==> src/rtl/cpu_host_sequencer.sv <==
// cpu_host_sequencer: host-side loader/launcher/readback sequencer for the CPU start/done interface.
// Optional HOST_CYCLE_COUNT_EN: after done, report the run cycle count as a 3-byte response burst.
module cpu_host_sequencer #(
  parameter int IM_SIZE      = 64,
  parameter int DM_SIZE      = 64,
  parameter int START_CYCLES = 2,
  parameter int TIMEOUT_W    = 20
) (
  input  logic       clk,
  input  logic       rst_n,
  input  logic       cmd_valid_i,
  output logic       cmd_ready_o,
  input  logic [1:0] cmd_op_i,
  input  logic [9:0] cmd_addr_i,
  input  logic [8:0] cmd_data_i,
  output logic       im_we_o,
  output logic [9:0] im_waddr_o,
  output logic [8:0] im_wdata_o,
  output logic       dm_we_o,
  output logic [7:0] dm_addr_o,
  output logic [7:0] dm_wdata_o,
  input  logic [7:0] dm_rdata_i,
  output logic       cpu_start_o,
  input  logic       cpu_done_i,
  output logic       rsp_valid_o,
  input  logic       rsp_ready_i,
  output logic [7:0] rsp_data_o,
  output logic       rsp_last_o,
  output logic       busy_o,
  output logic       timeout_o,
  output logic       addr_err_o
);
  localparam logic [10:0]          IM_LIM   = 11'(IM_SIZE);
  localparam logic [8:0]           DM_LIM   = 9'(DM_SIZE);
  localparam logic [7:0]           DM_LAST  = 8'(DM_SIZE - 1);
  localparam logic [15:0]          SC_LAST  = 16'(START_CYCLES - 1);
  // Timeout fires on the step that would bring the counter to all-ones.
  localparam logic [TIMEOUT_W-1:0] CNT_LAST = {{(TIMEOUT_W-1){1'b1}}, 1'b0};

  typedef enum logic [2:0] {IDLE, WRITE, START, RUN, RB_ADDR, RB_WAIT, RB_SEND} state_e;

  state_e               state_q, state_d;
  logic [9:0]           addr_q, addr_d;
  logic [8:0]           data_q, data_d;
  logic                 is_dm_q, is_dm_d;
  logic                 wr_ok_q, wr_ok_d;
  logic [15:0]          sc_q, sc_d;
  logic [TIMEOUT_W-1:0] cnt_q, cnt_d;
  logic [7:0]           rb_addr_q, rb_addr_d;
  logic [7:0]           remain_q, remain_d;
  logic [7:0]           rsp_byte_q, rsp_byte_d;
  logic                 timeout_q, timeout_d;
  logic                 addr_err_q, addr_err_d;
  logic                 im_ok, dm_ok, rb_state;
  logic [7:0]           rb_next;
`ifdef HOST_CYCLE_COUNT_EN
  logic                 cc_mode_q, cc_mode_d;
  logic [15:0]          cc_hi_q, cc_hi_d;
  logic [23:0]          cnt24;
  assign cnt24 = 24'(cnt_q);
`endif

  assign im_ok    = {1'b0, cmd_addr_i} < IM_LIM;
  assign dm_ok    = {1'b0, cmd_addr_i[7:0]} < DM_LIM;
  assign rb_next  = (rb_addr_q == DM_LAST) ? 8'd0 : rb_addr_q + 8'd1;
  assign rb_state = (state_q == RB_ADDR) || (state_q == RB_WAIT) || (state_q == RB_SEND);

  always_ff @(posedge clk or negedge rst_n) begin
    if (!rst_n) begin
      state_q    <= IDLE;
      addr_q     <= '0;
      data_q     <= '0;
      is_dm_q    <= 1'b0;
      wr_ok_q    <= 1'b0;
      sc_q       <= '0;
      cnt_q      <= '0;
      rb_addr_q  <= '0;
      remain_q   <= '0;
      rsp_byte_q <= '0;
      timeout_q  <= 1'b0;
      addr_err_q <= 1'b0;
`ifdef HOST_CYCLE_COUNT_EN
      cc_mode_q  <= 1'b0;
      cc_hi_q    <= '0;
`endif
    end else begin
      state_q    <= state_d;
      addr_q     <= addr_d;
      data_q     <= data_d;
      is_dm_q    <= is_dm_d;
      wr_ok_q    <= wr_ok_d;
      sc_q       <= sc_d;
      cnt_q      <= cnt_d;
      rb_addr_q  <= rb_addr_d;
      remain_q   <= remain_d;
      rsp_byte_q <= rsp_byte_d;
      timeout_q  <= timeout_d;
      addr_err_q <= addr_err_d;
`ifdef HOST_CYCLE_COUNT_EN
      cc_mode_q  <= cc_mode_d;
      cc_hi_q    <= cc_hi_d;
`endif
    end
  end

  always_comb begin
    state_d    = state_q;
    addr_d     = addr_q;
    data_d     = data_q;
    is_dm_d    = is_dm_q;
    wr_ok_d    = wr_ok_q;
    sc_d       = sc_q;
    cnt_d      = cnt_q;
    rb_addr_d  = rb_addr_q;
    remain_d   = remain_q;
    rsp_byte_d = rsp_byte_q;
    timeout_d  = timeout_q;
    addr_err_d = addr_err_q;
`ifdef HOST_CYCLE_COUNT_EN
    cc_mode_d  = cc_mode_q;
    cc_hi_d    = cc_hi_q;
`endif
    case (state_q)
      IDLE: begin
        if (cmd_valid_i) begin
          if (!cmd_op_i[1]) begin
            state_d    = WRITE;
            addr_d     = cmd_addr_i;
            data_d     = cmd_data_i;
            is_dm_d    = cmd_op_i[0];
            wr_ok_d    = cmd_op_i[0] ? dm_ok : im_ok;
            addr_err_d = addr_err_q | (cmd_op_i[0] ? !dm_ok : !im_ok);
          end else if (!cmd_op_i[0]) begin
            state_d   = START;
            sc_d      = '0;
            timeout_d = 1'b0;
          end else begin
            state_d   = RB_ADDR;
            rb_addr_d = cmd_addr_i[7:0];
            remain_d  = cmd_data_i[7:0];
`ifdef HOST_CYCLE_COUNT_EN
            cc_mode_d = 1'b0;
`endif
          end
        end
      end
      WRITE: state_d = IDLE;
      START: begin
        if (sc_q == SC_LAST) begin
          state_d = RUN;
          cnt_d   = '0;
        end else begin
          sc_d = sc_q + 16'd1;
        end
      end
      RUN: begin
        if (cpu_done_i) begin
`ifdef HOST_CYCLE_COUNT_EN
          state_d    = RB_SEND;
          rsp_byte_d = cnt24[7:0];
          cc_hi_d    = cnt24[23:8];
          remain_d   = 8'd2;
          cc_mode_d  = 1'b1;
`else
          state_d = IDLE;
`endif
        end else if (cnt_q == CNT_LAST) begin
          state_d   = IDLE;
          timeout_d = 1'b1;
        end else begin
          cnt_d = cnt_q + TIMEOUT_W'(1);
        end
      end
      RB_ADDR: state_d = RB_WAIT;
      RB_WAIT: begin
        state_d    = RB_SEND;
        rsp_byte_d = dm_rdata_i;
      end
      RB_SEND: begin
        if (rsp_ready_i) begin
          if (remain_q == 8'd0) begin
            state_d = IDLE;
          end else begin
            remain_d = remain_q - 8'd1;
`ifdef HOST_CYCLE_COUNT_EN
            if (cc_mode_q) begin
              rsp_byte_d = cc_hi_q[7:0];
              cc_hi_d    = {8'd0, cc_hi_q[15:8]};
            end else begin
              state_d   = RB_ADDR;
              rb_addr_d = rb_next;
            end
`else
            state_d   = RB_ADDR;
            rb_addr_d = rb_next;
`endif
          end
        end
      end
      default: state_d = IDLE;
    endcase
  end

  assign cmd_ready_o = state_q == IDLE;
  assign busy_o      = state_q != IDLE;
  assign im_we_o     = (state_q == WRITE) && !is_dm_q && wr_ok_q;
  assign dm_we_o     = (state_q == WRITE) && is_dm_q && wr_ok_q;
  assign im_waddr_o  = im_we_o ? addr_q : '0;
  assign im_wdata_o  = im_we_o ? data_q : '0;
  assign dm_wdata_o  = dm_we_o ? data_q[7:0] : '0;
  assign dm_addr_o   = ((state_q == WRITE) && is_dm_q) ? addr_q[7:0] : rb_state ? rb_addr_q : '0;
  assign cpu_start_o = state_q == START;
  assign rsp_valid_o = state_q == RB_SEND;
  assign rsp_data_o  = rsp_valid_o ? rsp_byte_q : '0;
  assign rsp_last_o  = rsp_valid_o && (remain_q == 8'd0);
  assign timeout_o   = timeout_q;
  assign addr_err_o  = addr_err_q;
endmodule

==> config.mk <==
export PLATFORM = ihp-sg13g2
export DESIGN_NAME = cpu_host_sequencer
export DESIGN_NICKNAME = d
export VERILOG_FILES = /design/src/rtl/cpu_host_sequencer.sv
export SDC_FILE = /design/constraint.sdc
export NUM_CORES = 1
export LEC_CHECK = 0
export BUFFER_PORTS_ARGS = -buffer_cell sg13g2_buf_4
export CORE_AREA = 35 35 165 168
export CTS_CLUSTER_DIAMETER = 80
export DETAILED_ROUTE_END_ITERATION = 8
export DIE_AREA = 0 0 200 203
export PLACE_DENSITY = 0.77
export SETUP_SLACK_MARGIN = 0.15
export SYNTH_ARGS = -nofsm -noshare
export SYNTH_HDL_FRONTEND = slang
export SYNTH_SLANG_ARGS = --single-unit
==> constraint.sdc <==
create_clock -name clk -period 1.33 [get_ports clk]
set_input_delay 0.266 -clock clk [delete_from_list [all_inputs] [get_ports clk]]
set_output_delay 0.266 -clock clk [all_outputs]
set_load 0.02 [all_outputs]
# --- After elaboration in Yosys (flattened, before gate mapping) ---
# Index checks and enable logic that the tools add are counted.
totals:
  in_bits: 34
  out_inout_bits: 52
  register_bits: 86
  wordCells: 109
op_classes:
  n_eq_ne: 21
  addsub: 4
  n_bitwise: 2
  n_reduce_logical: 23
  mux: 45
  order_cmp: 2
ops:
  columns: ["op", "n"]
  rows:
  - ["two-way mux 8 bit", 15]
  - ["two-way mux 16 bit", 4]
  - ["two-way mux 20 bit", 3]
  - ["case mux 20 bit (2 select lines)", 1]
  - ["case mux 16 bit (2 select lines)", 1]
  - ["case mux 8 bit (2 select lines)", 2]
  - ["two-way mux 3 bit", 8]
  - ["adder 20 x 1 -> 20 bit, second input constant", 1]
  - ["equality test 20 bit, second input constant", 1]
  - ["case mux 3 bit (6 select lines)", 1]
  - ["adder 16 x 1 -> 16 bit, second input constant", 1]
  - ["equality test 16 x 1 -> 1 bit, second input constant", 1]
  - ["inequality test 2 bit, second input constant", 7]
  - ["AND reduction 6 bit", 2]
  - ["< comparator 10 x 7 -> 1 bit, second input constant", 1]
  - ["two-way mux 10 bit", 1]
  - ["equality test 3 bit, second input constant", 3]
  - ["two-way mux 9 bit", 1]
  - ["adder 8 x 1 -> 8 bit, second input constant", 1]
  - ["equality test 8 x 6 -> 1 bit, second input constant", 1]
  - ["zero test 8 bit", 1]
  - ["< comparator 8 x 7 -> 1 bit, second input constant", 1]
  - ["inequality test 2 x 1 -> 1 bit, second input constant", 4]
  - ["AND reduction 4 bit", 2]
  - ["other kinds (16)", 33]

# --- Depth between registers and ports, before layout ---
# Gate-level depths: netlist (run 1).
depth:
  depth_word: 5
  mapped_depth: 10
  ltp_nobuf: 7

# --- Worst setup path before layout (run 1) ---
# OpenSTA, ideal clock, no wires.
synth_timing:
  kind: "reg2out"
  startpoint: "register state_q[2]"
  endpoint: "output port dm_wdata_o[0]"
  stages_incl_launch_ff: 8
  t_required_ns: 1.064
  path_buffers: 2
  t_arrival_ns: 1.051
  setup_slack_ns: 0.013
  path_cell_list: "dfrbpq_1 buf_8 inv_1 nand2_1 nor3_2 and2_1 buf_1 and2_1"
synth_between:
  elab_chain_cells: 4
synth_rtl:
  columns: ["element", "line_no", "text"]
  rows:
  - ["from (decl)", "42", "state_e state_q, state_d;"]
  - ["from (signal assigned)", "87", "state_q <= state_d;"]
  - ["equality test 3 x 1 -> 1 bit", "207", "assign dm_we_o = (state_q == WRITE) && is_dm_q && wr_ok_q;"]
  - ["logical AND 1 bit (2 in series)", "207", null]
  - ["via dm_we_o", "19", "output logic dm_we_o,"]
  - ["two-way mux 8 bit", "210", "assign dm_wdata_o = dm_we_o ? data_q[7:0] : '0;"]
  - ["to (decl)", "21", "output logic [7:0] dm_wdata_o,"]
# The timed path passes the listed nets, and every way through them passes these cells.

# --- Worst setup path in the final report (run 1) ---
layout_timing:
  startpoint: "register state_q[2]"
  endpoint: "register remain_q[7]"
layout_between:
  elab_chain_cells: 3
  elab_cells_between_ends: 10
  cone_classes: "6 x eq/ne; 1 x mux; 3 x reduce/logical"
layout_rtl:
  columns: ["element", "line_no", "text"]
  rows:
  - ["equality test 3 bit / zero test 3 bit (equally long branches)", "123", "case (state_q)"]
  - ["inequality test 2 bit (no source line), or another cell as far along", null, null]
  - ["AND reduction 6 bit (no source line)", null, null]
  - ["to (signal assigned)", "95", "remain_q <= remain_d;"]
  - ["to (decl)", "50", "logic [7:0] remain_q, remain_d;"]
# Several ways; a longest one is shown, not always the timed one.
# A chain may end at the register's enable or synchronous reset.

==> metrics, run 1 <==
Initial DRC Count ~400; initial antenna violation count 0; PwrDens between 800 and 900 mW/mm2; Post-Route WL between 20 and 25 mm; Die Y 203 um; Worst path top cell family by delay buffers and inverters; Seq/Total Area, Yosys about half; RSZ-0062 raised after global routing true; R2R depth 13; Yosys top cell by area dfrbpq_1; Post-synth top cells dfrbpq_1 (86), o21ai_1 (47), and2_1 (44); Final period util 117%; Num CTS Buffers 17; NetSw ~3.1 mW; Fill cells around 570; Yosys reg bits 86; Total Power about 11 mW; final setup TNS -16.04 ns; Placement Cell Area ~0.010 mm2; fraction of power consumed by sequential logic between 40% and 50%; Net Sw Frac roughly 28%; top cells by area, synth dfrbpq_1 (50%), mux2_1 (6.0%), o21ai_1 (5.1%); Max-slew headroom between 90% and 100%; synthesized area about 0.0084 mm2; gr usage total under 10%; Worst setup EP type register; WL Metal4 about 1.7 mm; area grow syn2layout 53.5%; area of the die about 0.041 mm2; Ant. Diodes 0; failing checks fanout limit, setup timing; Max-cap violations 0; max-fanout violation count 1; worst slew pin tran ~0.24 ns; Netlist cell types 33; Ports 86; peak supply drop about 0.011 V; Final GP Congestion around 0.54; crit start category register; WL Metal2 13.0 mm; vias in the first global route ~4600; Placed Cells around 640; CP max stage delay 0.22 ns; worst skew pair latency 0.33 ns; clock slew at reported path FFs about 0.040 ns; buffers and inverters on the worst path 9; via count 4892; syn_nets around 540; DR DRC count 0; worst slack, placed -0.0739 ns; WP data arrival approximately 1.8 ns; WL Metal3 between 8 and 9 mm; Clk Tree Root Cell buf_4; synthesized instance count ~500; Tapcells 0; share of post-route cells with drive strength above 1 a little over a third; number of warnings issued by yosys 1; wire per inst between 30 and 40 um; Site Rows 34; Most common cell on crit path buf_1; hold depth 2; clock skew roughly 0.0053 ns; status complete, but fails checks; final-report hold violation count 0; vias per cell 6.43; CP Depth 13; clock sinks 86; Comb pwr share a little under two fifths; H-tree depth 4; top cell type's share of synthesized area between 40% and 50%; Final Setup Violations 110; CP Data Required Time between 1.5 and 2 ns; core area between 0.015 and 0.02 mm2; CP Cell Sequence buf_8 -> nand3b_1 -> buf_2 -> nor4_2 -> buf_1 -> buf_1 -> buf_1 -> buf_1 -> buf_1 -> buf_1 -> buf_2 -> a21o_1 -> a21o_1; fin cells ~760; most frequent cell after synthesis dfrbpq_1; total gr overflow 0; dpl hpwl around 15 mm; TritonRoute pass-1 iters 5; initial core utilization between 50% and 60%; crit path kind register to register; first-pass GRT wire length ~32 mm; Tmin final between 1.5 and 2 ns; Synth Flop Type dfrbpq_1; Final Cell Area around 0.013 mm2; Post-CTS Hold Fix Bufs 0; final setup margin -0.228 ns; Final Max Tran Viols 0; antenna-violating nets left 0; part of the power in the clock network around 15%; Port-buffer cells between 80 and 90; crit-path max FO 4; largest net degree at the start of global routing 17; Hold Crit Class input port to register; Slowest-stage cell, CP dfrbpq_2; register area between 0.004 and 0.005 mm2; clk buf depth 2; syn_area_per_cell 16.7 um2; leakage between 300 and 400 nW; area taken by multi-input logic gates between 0.004 and 0.005 mm2; P_int a little over 8 mW; Die X about 200 um; CTS tree built; fin nets between 700 and 800; Max Clock Freq 642 MHz
## timing repair
item / in CTS / in global routing
endpoints found under the setup margin: 121 / 136
pin swaps: 77 / 36
setup buffers: 58 / 28
resized for setup: 168 / 57
## worst register-to-register path, delay by kind of cell, from the launching register on
kind            cells  stage delay [ns]
compound gates      2             0.21
buf+inv             9             0.69
flops               1             0.22
simple gates        2             0.30
## sequential cells by signal, indices dropped and copies added, names as in the netlist
signal      flops
addr_err_o      1
addr_q         10
cnt_q          20
data_q          9
is_dm_q         1
rb_addr_q       8
remain_q        8
rsp_byte_q      8
sc_q           16
state_q         3
timeout_o       1
wr_ok_q         1
## power groups by stage
stage | sequential, mW | combinational, mW | clock, mW
floorplan | 5.09 | 1.76 | 0
global placement | 5.22 | 2.39 | 0
detailed placement | 5.27 | 2.47 | 0
CTS | 5.23 | 3.68 | 1.69
global route | 5.34 | 4.48 | 1.81
finish | 5.27 | 4.23 | 1.71
## worst paths after layout
path / start / end / slack [ns]
setup reg to reg: state_q[2]$_DFFE_PN0P_ / remain_q[7]$_DFFE_PN0P_ / -0.23
max in group asynchronous: rst_n / rsp_byte_q[6]$_DFFE_PN0P_ / 0.73
min in group asynchronous: rst_n / data_q[5]$_DFFE_PN0P_ / 0.28
setup / recovery: state_q[2]$_DFFE_PN0P_ / remain_q[7]$_DFFE_PN0P_ / -0.23
hold reg to reg: addr_err_o$_DFFE_PN0P_ / addr_err_o$_DFFE_PN0P_ / 0.30
hold / removal: dm_rdata_i[4] / rsp_byte_q[4]$_DFFE_PN0P_ / 0.12
## final cells by class
cell class	count	share of cell area [%]
Timing Repair Buffer	259	30.7
Clock inverter	10	0.420
Clock buffer	22	3.31
Multi-Input combinational cell	358	31.7
Sequential cell	86	32.6
Inverter	26	1.30
## cells in the final DEF, fill, tap and decap left out, drive strengths merged
cell type    n
or2          5
nand2b       8
nand3       17
or3          9
nand2       31
nor2        41
mux2        28
nor3         9
and2        44
a21o         6
dfrbpq      86
inv         36
nand4       10
and4         5
or4          1
a21oi       31
nor2b        5
nand3b       3
and3         3
o21ai       47
a22oi       13
buf        281
xor2         8
xnor2       16
nor4        18
## routing by layer
layer	global-route usage [%]	vias to the layer above	part of all wire, %
Metal1	-	2320	-
Metal2	18.7	2288	56
Metal3	9.70	277	37
Metal4	0.0743	7	7.1
Metal5	0	-	0.25
## kinds of logic (layout without fill, tap and decap cells)
logic type | Yosys count | in the layout | synth area share [%]
flops | 86 | 86 | 49.9
buf+inv | 61 | 317 | 5.64
mux | 28 | 28 | 6.02
simple gates | 209 | 209 | 23.2
xor+xnor | 24 | 24 | 4.13
compound gates | 97 | 97 | 11.1
## through the flow
step	util, %	hold slack (ns)
2_1_floorplan	-	0.270
3_3_place_gp	61.0	0.288
3_5_place_dp	61.0	0.296
4_1_cts	74.6	0.103
5_1_grt	77.8	0.0862
6_report	77.8	0.124
Note: power is estimated with default switching activity, not from simulation.
==> run 2: changes to the inputs <==
--- a/config.mk
+++ b/config.mk
@@ -12,6 +12,7 @@
 export DIE_AREA = 0 0 200 203
 export PLACE_DENSITY = 0.77
 export SETUP_SLACK_MARGIN = 0.15
+export SKIP_LAST_GASP = 1
 export SYNTH_ARGS = -nofsm -noshare
 export SYNTH_HDL_FRONTEND = slang
 export SYNTH_SLANG_ARGS = --single-unit
==> metrics, run 2 (same netlist as run 1, synthesis figures left out) <==
Port-buffer cells 85 (unchanged); Fill cells 585 (+3.5%); Worst path top cell family by delay buffers and inverters; crit-path max FO 7 (+3); Final GP Congestion 0.542 (unchanged); Comb pwr share 36.3% (-1.4 points); worst skew pair latency 0.33 ns (about the same); Ant. Diodes 0 (unchanged); clk buf depth 2 (unchanged); final setup TNS -15.35 ns (+0.683 ns); RSZ-0062 raised after global routing true; Max-cap violations 0 (unchanged); Hold Crit Class input port to register; wire per inst 29.2 um (-4.6%); CP Data Required Time 1.54 ns (about the same); H-tree depth 4 (unchanged); fin nets 770 (-1.5%); buffers and inverters on the worst path 7 (-2); crit start category register; crit path kind register to register; Final Max Tran Viols 0 (unchanged); NetSw 2.95 mW (-5.1%); P_int 7.96 mW (-1.8%); Layout Utilization 76.0% (-1.7 points); Post-Route WL 21.9 mm (-6.1%); via count 4664 (-4.7%); final setup margin -0.269 ns (-0.0414 ns); gr usage total 6.81% (-0.093 points); Slowest-stage cell, CP dfrbpq_2; TritonRoute pass-1 iters 4 (-1); Max Clock Freq 625 MHz (-2.6%); clock skew 0.00482 ns (-0.000524 ns); Final Setup Violations 109 (-0.91%); Final period util 120% (+3.1 points); clock sinks 86 (unchanged); Site Rows 34 (unchanged); final-report hold violation count 0 (unchanged); biggest regs cnt_q: 20 flops, sc_q: 16 flops, addr_q: 10 flops; clock slew at reported path FFs 0.04 ns (about the same); gr busiest metal Metal2; peak supply drop 0.0103 V (-9.1%); failing checks fanout limit, setup timing; Net Sw Frac 27.0% (-0.67 points); Die Y 203 um (unchanged); Ports 86 (unchanged); part of the power in the clock network 15.4% (+0.2 points); CTS tree built; vias in the first global route 4508 (-1.5%); WP data arrival 1.81 ns (+0.04 ns); Tmin final 1.60 ns (+0.0414 ns); initial core utilization 50.6% (unchanged); Post-CTS Hold Fix Bufs 0 (unchanged); routing usage on Metal4 0% (-0.074 points); Biggest register cnt_q; PwrDens 861 mW/mm2 (-0.49%); antenna-violating nets left 0 (unchanged); Largest register FFs 20 (unchanged); Tapcells 0 (unchanged); core area 0.0167 mm2 (unchanged); Max-slew headroom 89.2% (-1.2 points); status complete, but fails checks; vias per cell 6.23 (-3.1%); area of the die 0.0406 mm2 (unchanged); leakage 407 nW (+2.9%); Most common cell on crit path buf_8; largest net degree at the start of global routing 17 (unchanged); commonest non-fill, non-tap cells in the layout buf_1 (99), buf_8 (92), dfrbpq_1 (80), o21ai_1 (47), buf_4 (42); DR DRC count 0 (unchanged); Initial DRC Count 338 (-14%); WL Metal2 12.3 mm (-5.3%); max-fanout violation count 1 (unchanged); WL Metal3 8.32 mm (-3.6%); Clk Tree Root Cell buf_4; Metal3 Resource Use GR 9.55% (-0.15 points); Num CTS Buffers 17 (unchanged); CP max stage delay 0.21 ns (about the same); first-pass GRT wire length 31.8 mm (-1.7%); Die X 200 um (unchanged); Metal2 Resource Use GR 18.6% (-0.15 points); worst slew pin tran 0.270 ns (+0.0312 ns); initial antenna violation count 0 (unchanged); share of post-route cells with drive strength above 1 32.6% (-3.0 points); WL Metal4 1.28 mm (-23%); CP Cell Sequence buf_8 -> buf_1 -> buf_8 -> buf_8 -> nor3_2 -> buf_2 -> nand2_2 -> nor2_2 -> o21ai_1 -> buf_2 -> buf_1 -> o21ai_1 -> a21oi_1; dpl hpwl 14.9 mm (unchanged); fraction of power consumed by sequential logic 48.2% (+1.1 points); leading cell type in the layout, fill and taps excluded buf_1; area grow syn2layout 50.2%; Worst setup EP type register; total gr overflow 0 (unchanged)
run 2: cell count changes in the layout (fill, tap and decap cells not counted), sizes merged:
cell	change
buf	-12
run 2: what timing repair did:
item                                    4_1_cts  5_1_grt
setup buffers                                58       16
pin swaps                                    68       25
endpoints found under the setup margin      121      136
gates resized for setup                     152       36
run 2: per-layer routing:
metal,up-vias,share of wire (%)
Metal2,2155,56
Metal3,215,38
Metal1,2292,-
Metal4,2,5.8
Metal5,-,0.027
run 2: final timing paths:
check / from / end / depth (start not counted) / slack [ns]
min in group asynchronous: rst_n / sc_q[12]$_DFFE_PN0P_ / 2 / 0.28
worst min register to register: addr_err_o$_DFFE_PN0P_ / addr_err_o$_DFFE_PN0P_ / 1 / 0.29
worst min-delay path: dm_rdata_i[1] / rsp_byte_q[1]$_DFFE_PN0P_ / 2 / 0.12
max in group asynchronous: rst_n / rsp_byte_q[7]$_DFFE_PN0P_ / 3 / 0.75
worst max register to register: state_q[2]$_DFFE_PN0P_ / sc_q[10]$_DFFE_PN0P_ / 13 / -0.27
worst max-delay path: state_q[2]$_DFFE_PN0P_ / sc_q[10]$_DFFE_PN0P_ / 13 / -0.27
run 2: layout make-up:
type                       count  area [um2]  share of cell area (%)
clock buffer                  22         428                    3.38
timing repair buffer         247        3760                    29.7
multi-input combinational    358        4030                    31.8
inverter                      26         169                    1.33
clock inverter                10        54.4                   0.430
sequential                    86        4220                    33.3
run 2: power by group through the flow:
stage / Sequential, mW / Clock (mW) / Combinational (mW)
global placement: 5.22 / 0 / 2.39
detailed placement: 5.27 / 0 / 2.47
CTS: 5.23 / 1.69 / 3.51
finish: 5.26 / 1.68 / 3.96
global route: 5.33 / 1.80 / 4.22
floorplan: 5.09 / 0 / 1.76
run 2: metrics by stage:
step	instance area, um2	total power, mW	cells	setup slack, ns	hold slack, ns
5_1_grt	12700	11.4	749	-0.349	0.0850
4_1_cts	12300	10.4	733	-0.157	0.103
6_report	12700	10.9	749	-0.269	0.123
3_3_place_gp	10200	7.62	643	0.0190	0.288
3_5_place_dp	10200	7.74	643	-0.0739	0.296
2_1_floorplan	8610	6.84	505	0.0665	0.270
==> run 3: changes to the inputs <==
--- a/config.mk
+++ b/config.mk
@@ -11,6 +11,7 @@
 export DETAILED_ROUTE_END_ITERATION = 8
 export DIE_AREA = 0 0 200 203
 export PLACE_DENSITY = 0.77
+export RECOVER_POWER = 25
 export SETUP_SLACK_MARGIN = 0.15
 export SKIP_LAST_GASP = 1
 export SYNTH_ARGS = -nofsm -noshare
==> metrics, run 3 (same netlist as run 1, synthesis figures left out) <==
R2R depth 13 (unchanged); leading cell type in the layout, fill and taps excluded buf_1; area of the die 0.0406 mm2 (unchanged); failing checks fanout limit, setup timing; clock skew 0.00628 ns (+0.00146 ns); Final period util 121% (+0.39 points); Final Setup Violations 110 (+0.92%); Biggest register cnt_q; crit start category register; Tmin final 1.60 ns (+0.00520 ns); PwrDens 863 mW/mm2 (+0.18%); Die X 200 um (unchanged); Final Max Tran Viols 0 (unchanged); via count 4681 (+0.36%); Comb pwr share 36.3% (about the same); crit path kind register to register; WL Metal2 12.3 mm (+0.22%); Post-Route WL 21.9 mm (+0.13%); final-report hold violation count 0 (unchanged); worst skew pair latency 0.34 ns (about the same); NetSw 2.96 mW (+0.35%); final setup margin -0.274 ns (-0.00520 ns); worst setup path start state_q[2]$_DFFE_PN0P_; commonest non-fill, non-tap cells in the layout buf_1 (103), buf_8 (92), dfrbpq_1 (80), o21ai_1 (47), buf_4 (41); WP data arrival 1.82 ns (about the same); Hold Crit Class input port to register; Clk Tree Root Cell buf_4; antenna-violating nets left 0 (unchanged); Tapcells 0 (unchanged); peak supply drop 0.0103 V (-0.21%); CP Data Required Time 1.54 ns (about the same); dpl hpwl 14.9 mm (unchanged); Fin Hold WS 0.121 ns (-0.00182 ns); Fill cells 589 (+0.68%); Critical R2R Launch state_q[2]$_DFFE_PN0P_; clock slew at reported path FFs 0.04 ns (about the same); H-tree depth 4 (unchanged); Ports 86 (unchanged); gr usage total 6.81% (unchanged); Max-slew headroom 89.0% (-0.20 points); Max-cap violations 0 (unchanged); worst slack, placed -0.0739 ns (unchanged); WL Metal3 8.32 mm (about the same); Die Y 203 um (unchanged); Post-CTS Hold Fix Bufs 0 (unchanged); max-fanout violation count 1 (unchanged); biggest regs cnt_q: 20 flops, sc_q: 16 flops, addr_q: 10 flops; largest net degree at the start of global routing 17 (unchanged); Site Rows 34 (unchanged); share of post-route cells with drive strength above 1 32.0% (-0.53 points); Max Clock Freq 623 MHz (-0.32%); Layout Utilization 76.0% (-0.076 points); fin nets 770 (unchanged); Net Sw Frac 27.1% (+0.073 points); crit-path max FO 7 (unchanged); Num CTS Buffers 17 (unchanged); Most common cell on crit path buf_8; core area 0.0167 mm2 (unchanged); CP endpoint sc_q[10]$_DFFE_PN0P_; worst slew pin tran 0.275 ns (+0.00505 ns); Final GP Congestion 0.542 (unchanged); Final Cell Area 0.0127 mm2 (-0.10%); TritonRoute pass-1 iters 5 (+1); vias per cell 6.25 (+0.36%); fraction of power consumed by sequential logic 48.2% (about the same); part of the power in the clock network 15.5% (about the same); DR DRC count 0 (unchanged); initial antenna violation count 0 (unchanged); Placement Cell Area 0.0102 mm2 (unchanged); clk buf depth 2 (unchanged); Port-buffer cells 85 (unchanged); RR Endpoint sc_q[10]$_DFFE_PN0P_; initial core utilization 50.6% (unchanged); P_int 7.96 mW (about the same); status complete, but fails checks; RSZ-0062 raised after global routing true; WL Metal4 1.27 mm (-0.16%); vias in the first global route 4508 (unchanged); leakage 407 nW (about the same); CTS tree built; first-pass GRT wire length 31.8 mm (unchanged); Initial DRC Count 331 (-2.1%); clock sinks 86 (unchanged); Slowest-stage cell, CP dfrbpq_2; CP Cell Sequence buf_8 -> buf_1 -> buf_8 -> buf_8 -> nor3_2 -> buf_2 -> nand2_2 -> nor2_2 -> o21ai_1 -> buf_2 -> buf_1 -> o21ai_1 -> a21oi_1; Worst setup EP type register; wire per inst 29.3 um (+0.13%); CP max stage delay 0.21 ns (about the same); Ant. Diodes 0 (unchanged); reg-to-reg setup timing slack -0.27 ns (about the same); area grow syn2layout 50.0%; Largest register FFs 20 (unchanged); total gr overflow 0 (unchanged)
==> run 3: cell count changes in the layout (fill, tap and decap cells not counted) <==
cell	change
buf_4	-1
buf_1	+4
buf_2	-3
==> run 3: worst min-delay path by stage <==
stage | startpoint | to | slack, ns | depth (start not counted)
after floorplan | rb_addr_q[3]$_DFFE_PN0P_ | rb_addr_q[3]$_DFFE_PN0P_ | 0.27 | 2
after global placement | addr_err_o$_DFFE_PN0P_ | addr_err_o$_DFFE_PN0P_ | 0.29 | 1
after detailed placement | addr_err_o$_DFFE_PN0P_ | addr_err_o$_DFFE_PN0P_ | 0.30 | 1
after CTS | dm_rdata_i[0] | rsp_byte_q[0]$_DFFE_PN0P_ | 0.10 | 2
after global routing | dm_rdata_i[1] | rsp_byte_q[1]$_DFFE_PN0P_ | 0.09 | 2
final | dm_rdata_i[1] | rsp_byte_q[1]$_DFFE_PN0P_ | 0.12 | 2
==> run 3: power groups by stage <==
| stage | combinational [mW] | sequential, mW | clock, mW |
|---|---|---|---|
| 2_1_floorplan | 1.76 | 5.09 | 0 |
| 3_3_place_gp | 2.39 | 5.22 | 0 |
| 3_5_place_dp | 2.47 | 5.27 | 0 |
| 4_1_cts | 3.51 | 5.23 | 1.69 |
| 5_1_grt | 4.22 | 5.33 | 1.80 |
| 6_report | 3.97 | 5.26 | 1.69 |
==> run 3: critical path: cells and delay by family (launching register included) <==
kind                   cells  cell delay [ns]
buffers and inverters      7             0.68
AND/OR/NAND/NOR            3             0.22
AO/OA/AOI/OAI              3             0.37
flip-flops                 1             0.21
==> run 3: cell type report <==
cell class	instances	area (um2)	share of cell area [%]
Multi-Input combinational cell	358	4030	31.9
Clock inverter	10	54.4	0.430
Sequential cell	86	4220	33.4
Timing Repair Buffer	247	3750	29.6
Clock buffer	22	428	3.38
Inverter	26	169	1.33
==> run 3: metal layers <==
layer	global-route usage (%)	part of all wire [%]	up-vias
Metal1	-	-	2291
Metal2	18.6	56	2174
Metal5	0	0.027	-
Metal3	9.55	38	214
Metal4	0	5.8	2
==> run 3: what timing repair did <==
| action | in CTS | in global routing |
|---|---|---|
| resized for setup | 152 | 36 |
| setup buffers | 58 | 16 |
| pin swaps | 68 | 25 |
| endpoints found under the setup margin | 121 | 136 |
| cloned | 0 | 0 |
==> run 3: per-stage QoR <==
step                cells  setup TNS, ns  total power, mW
floorplan             505              0             6.84
global placement      643              0             7.62
detailed placement    643         -0.567             7.74
CTS                   733          -7.86             10.4
global route          749         -24.30             11.4
finish                749         -15.45             10.9
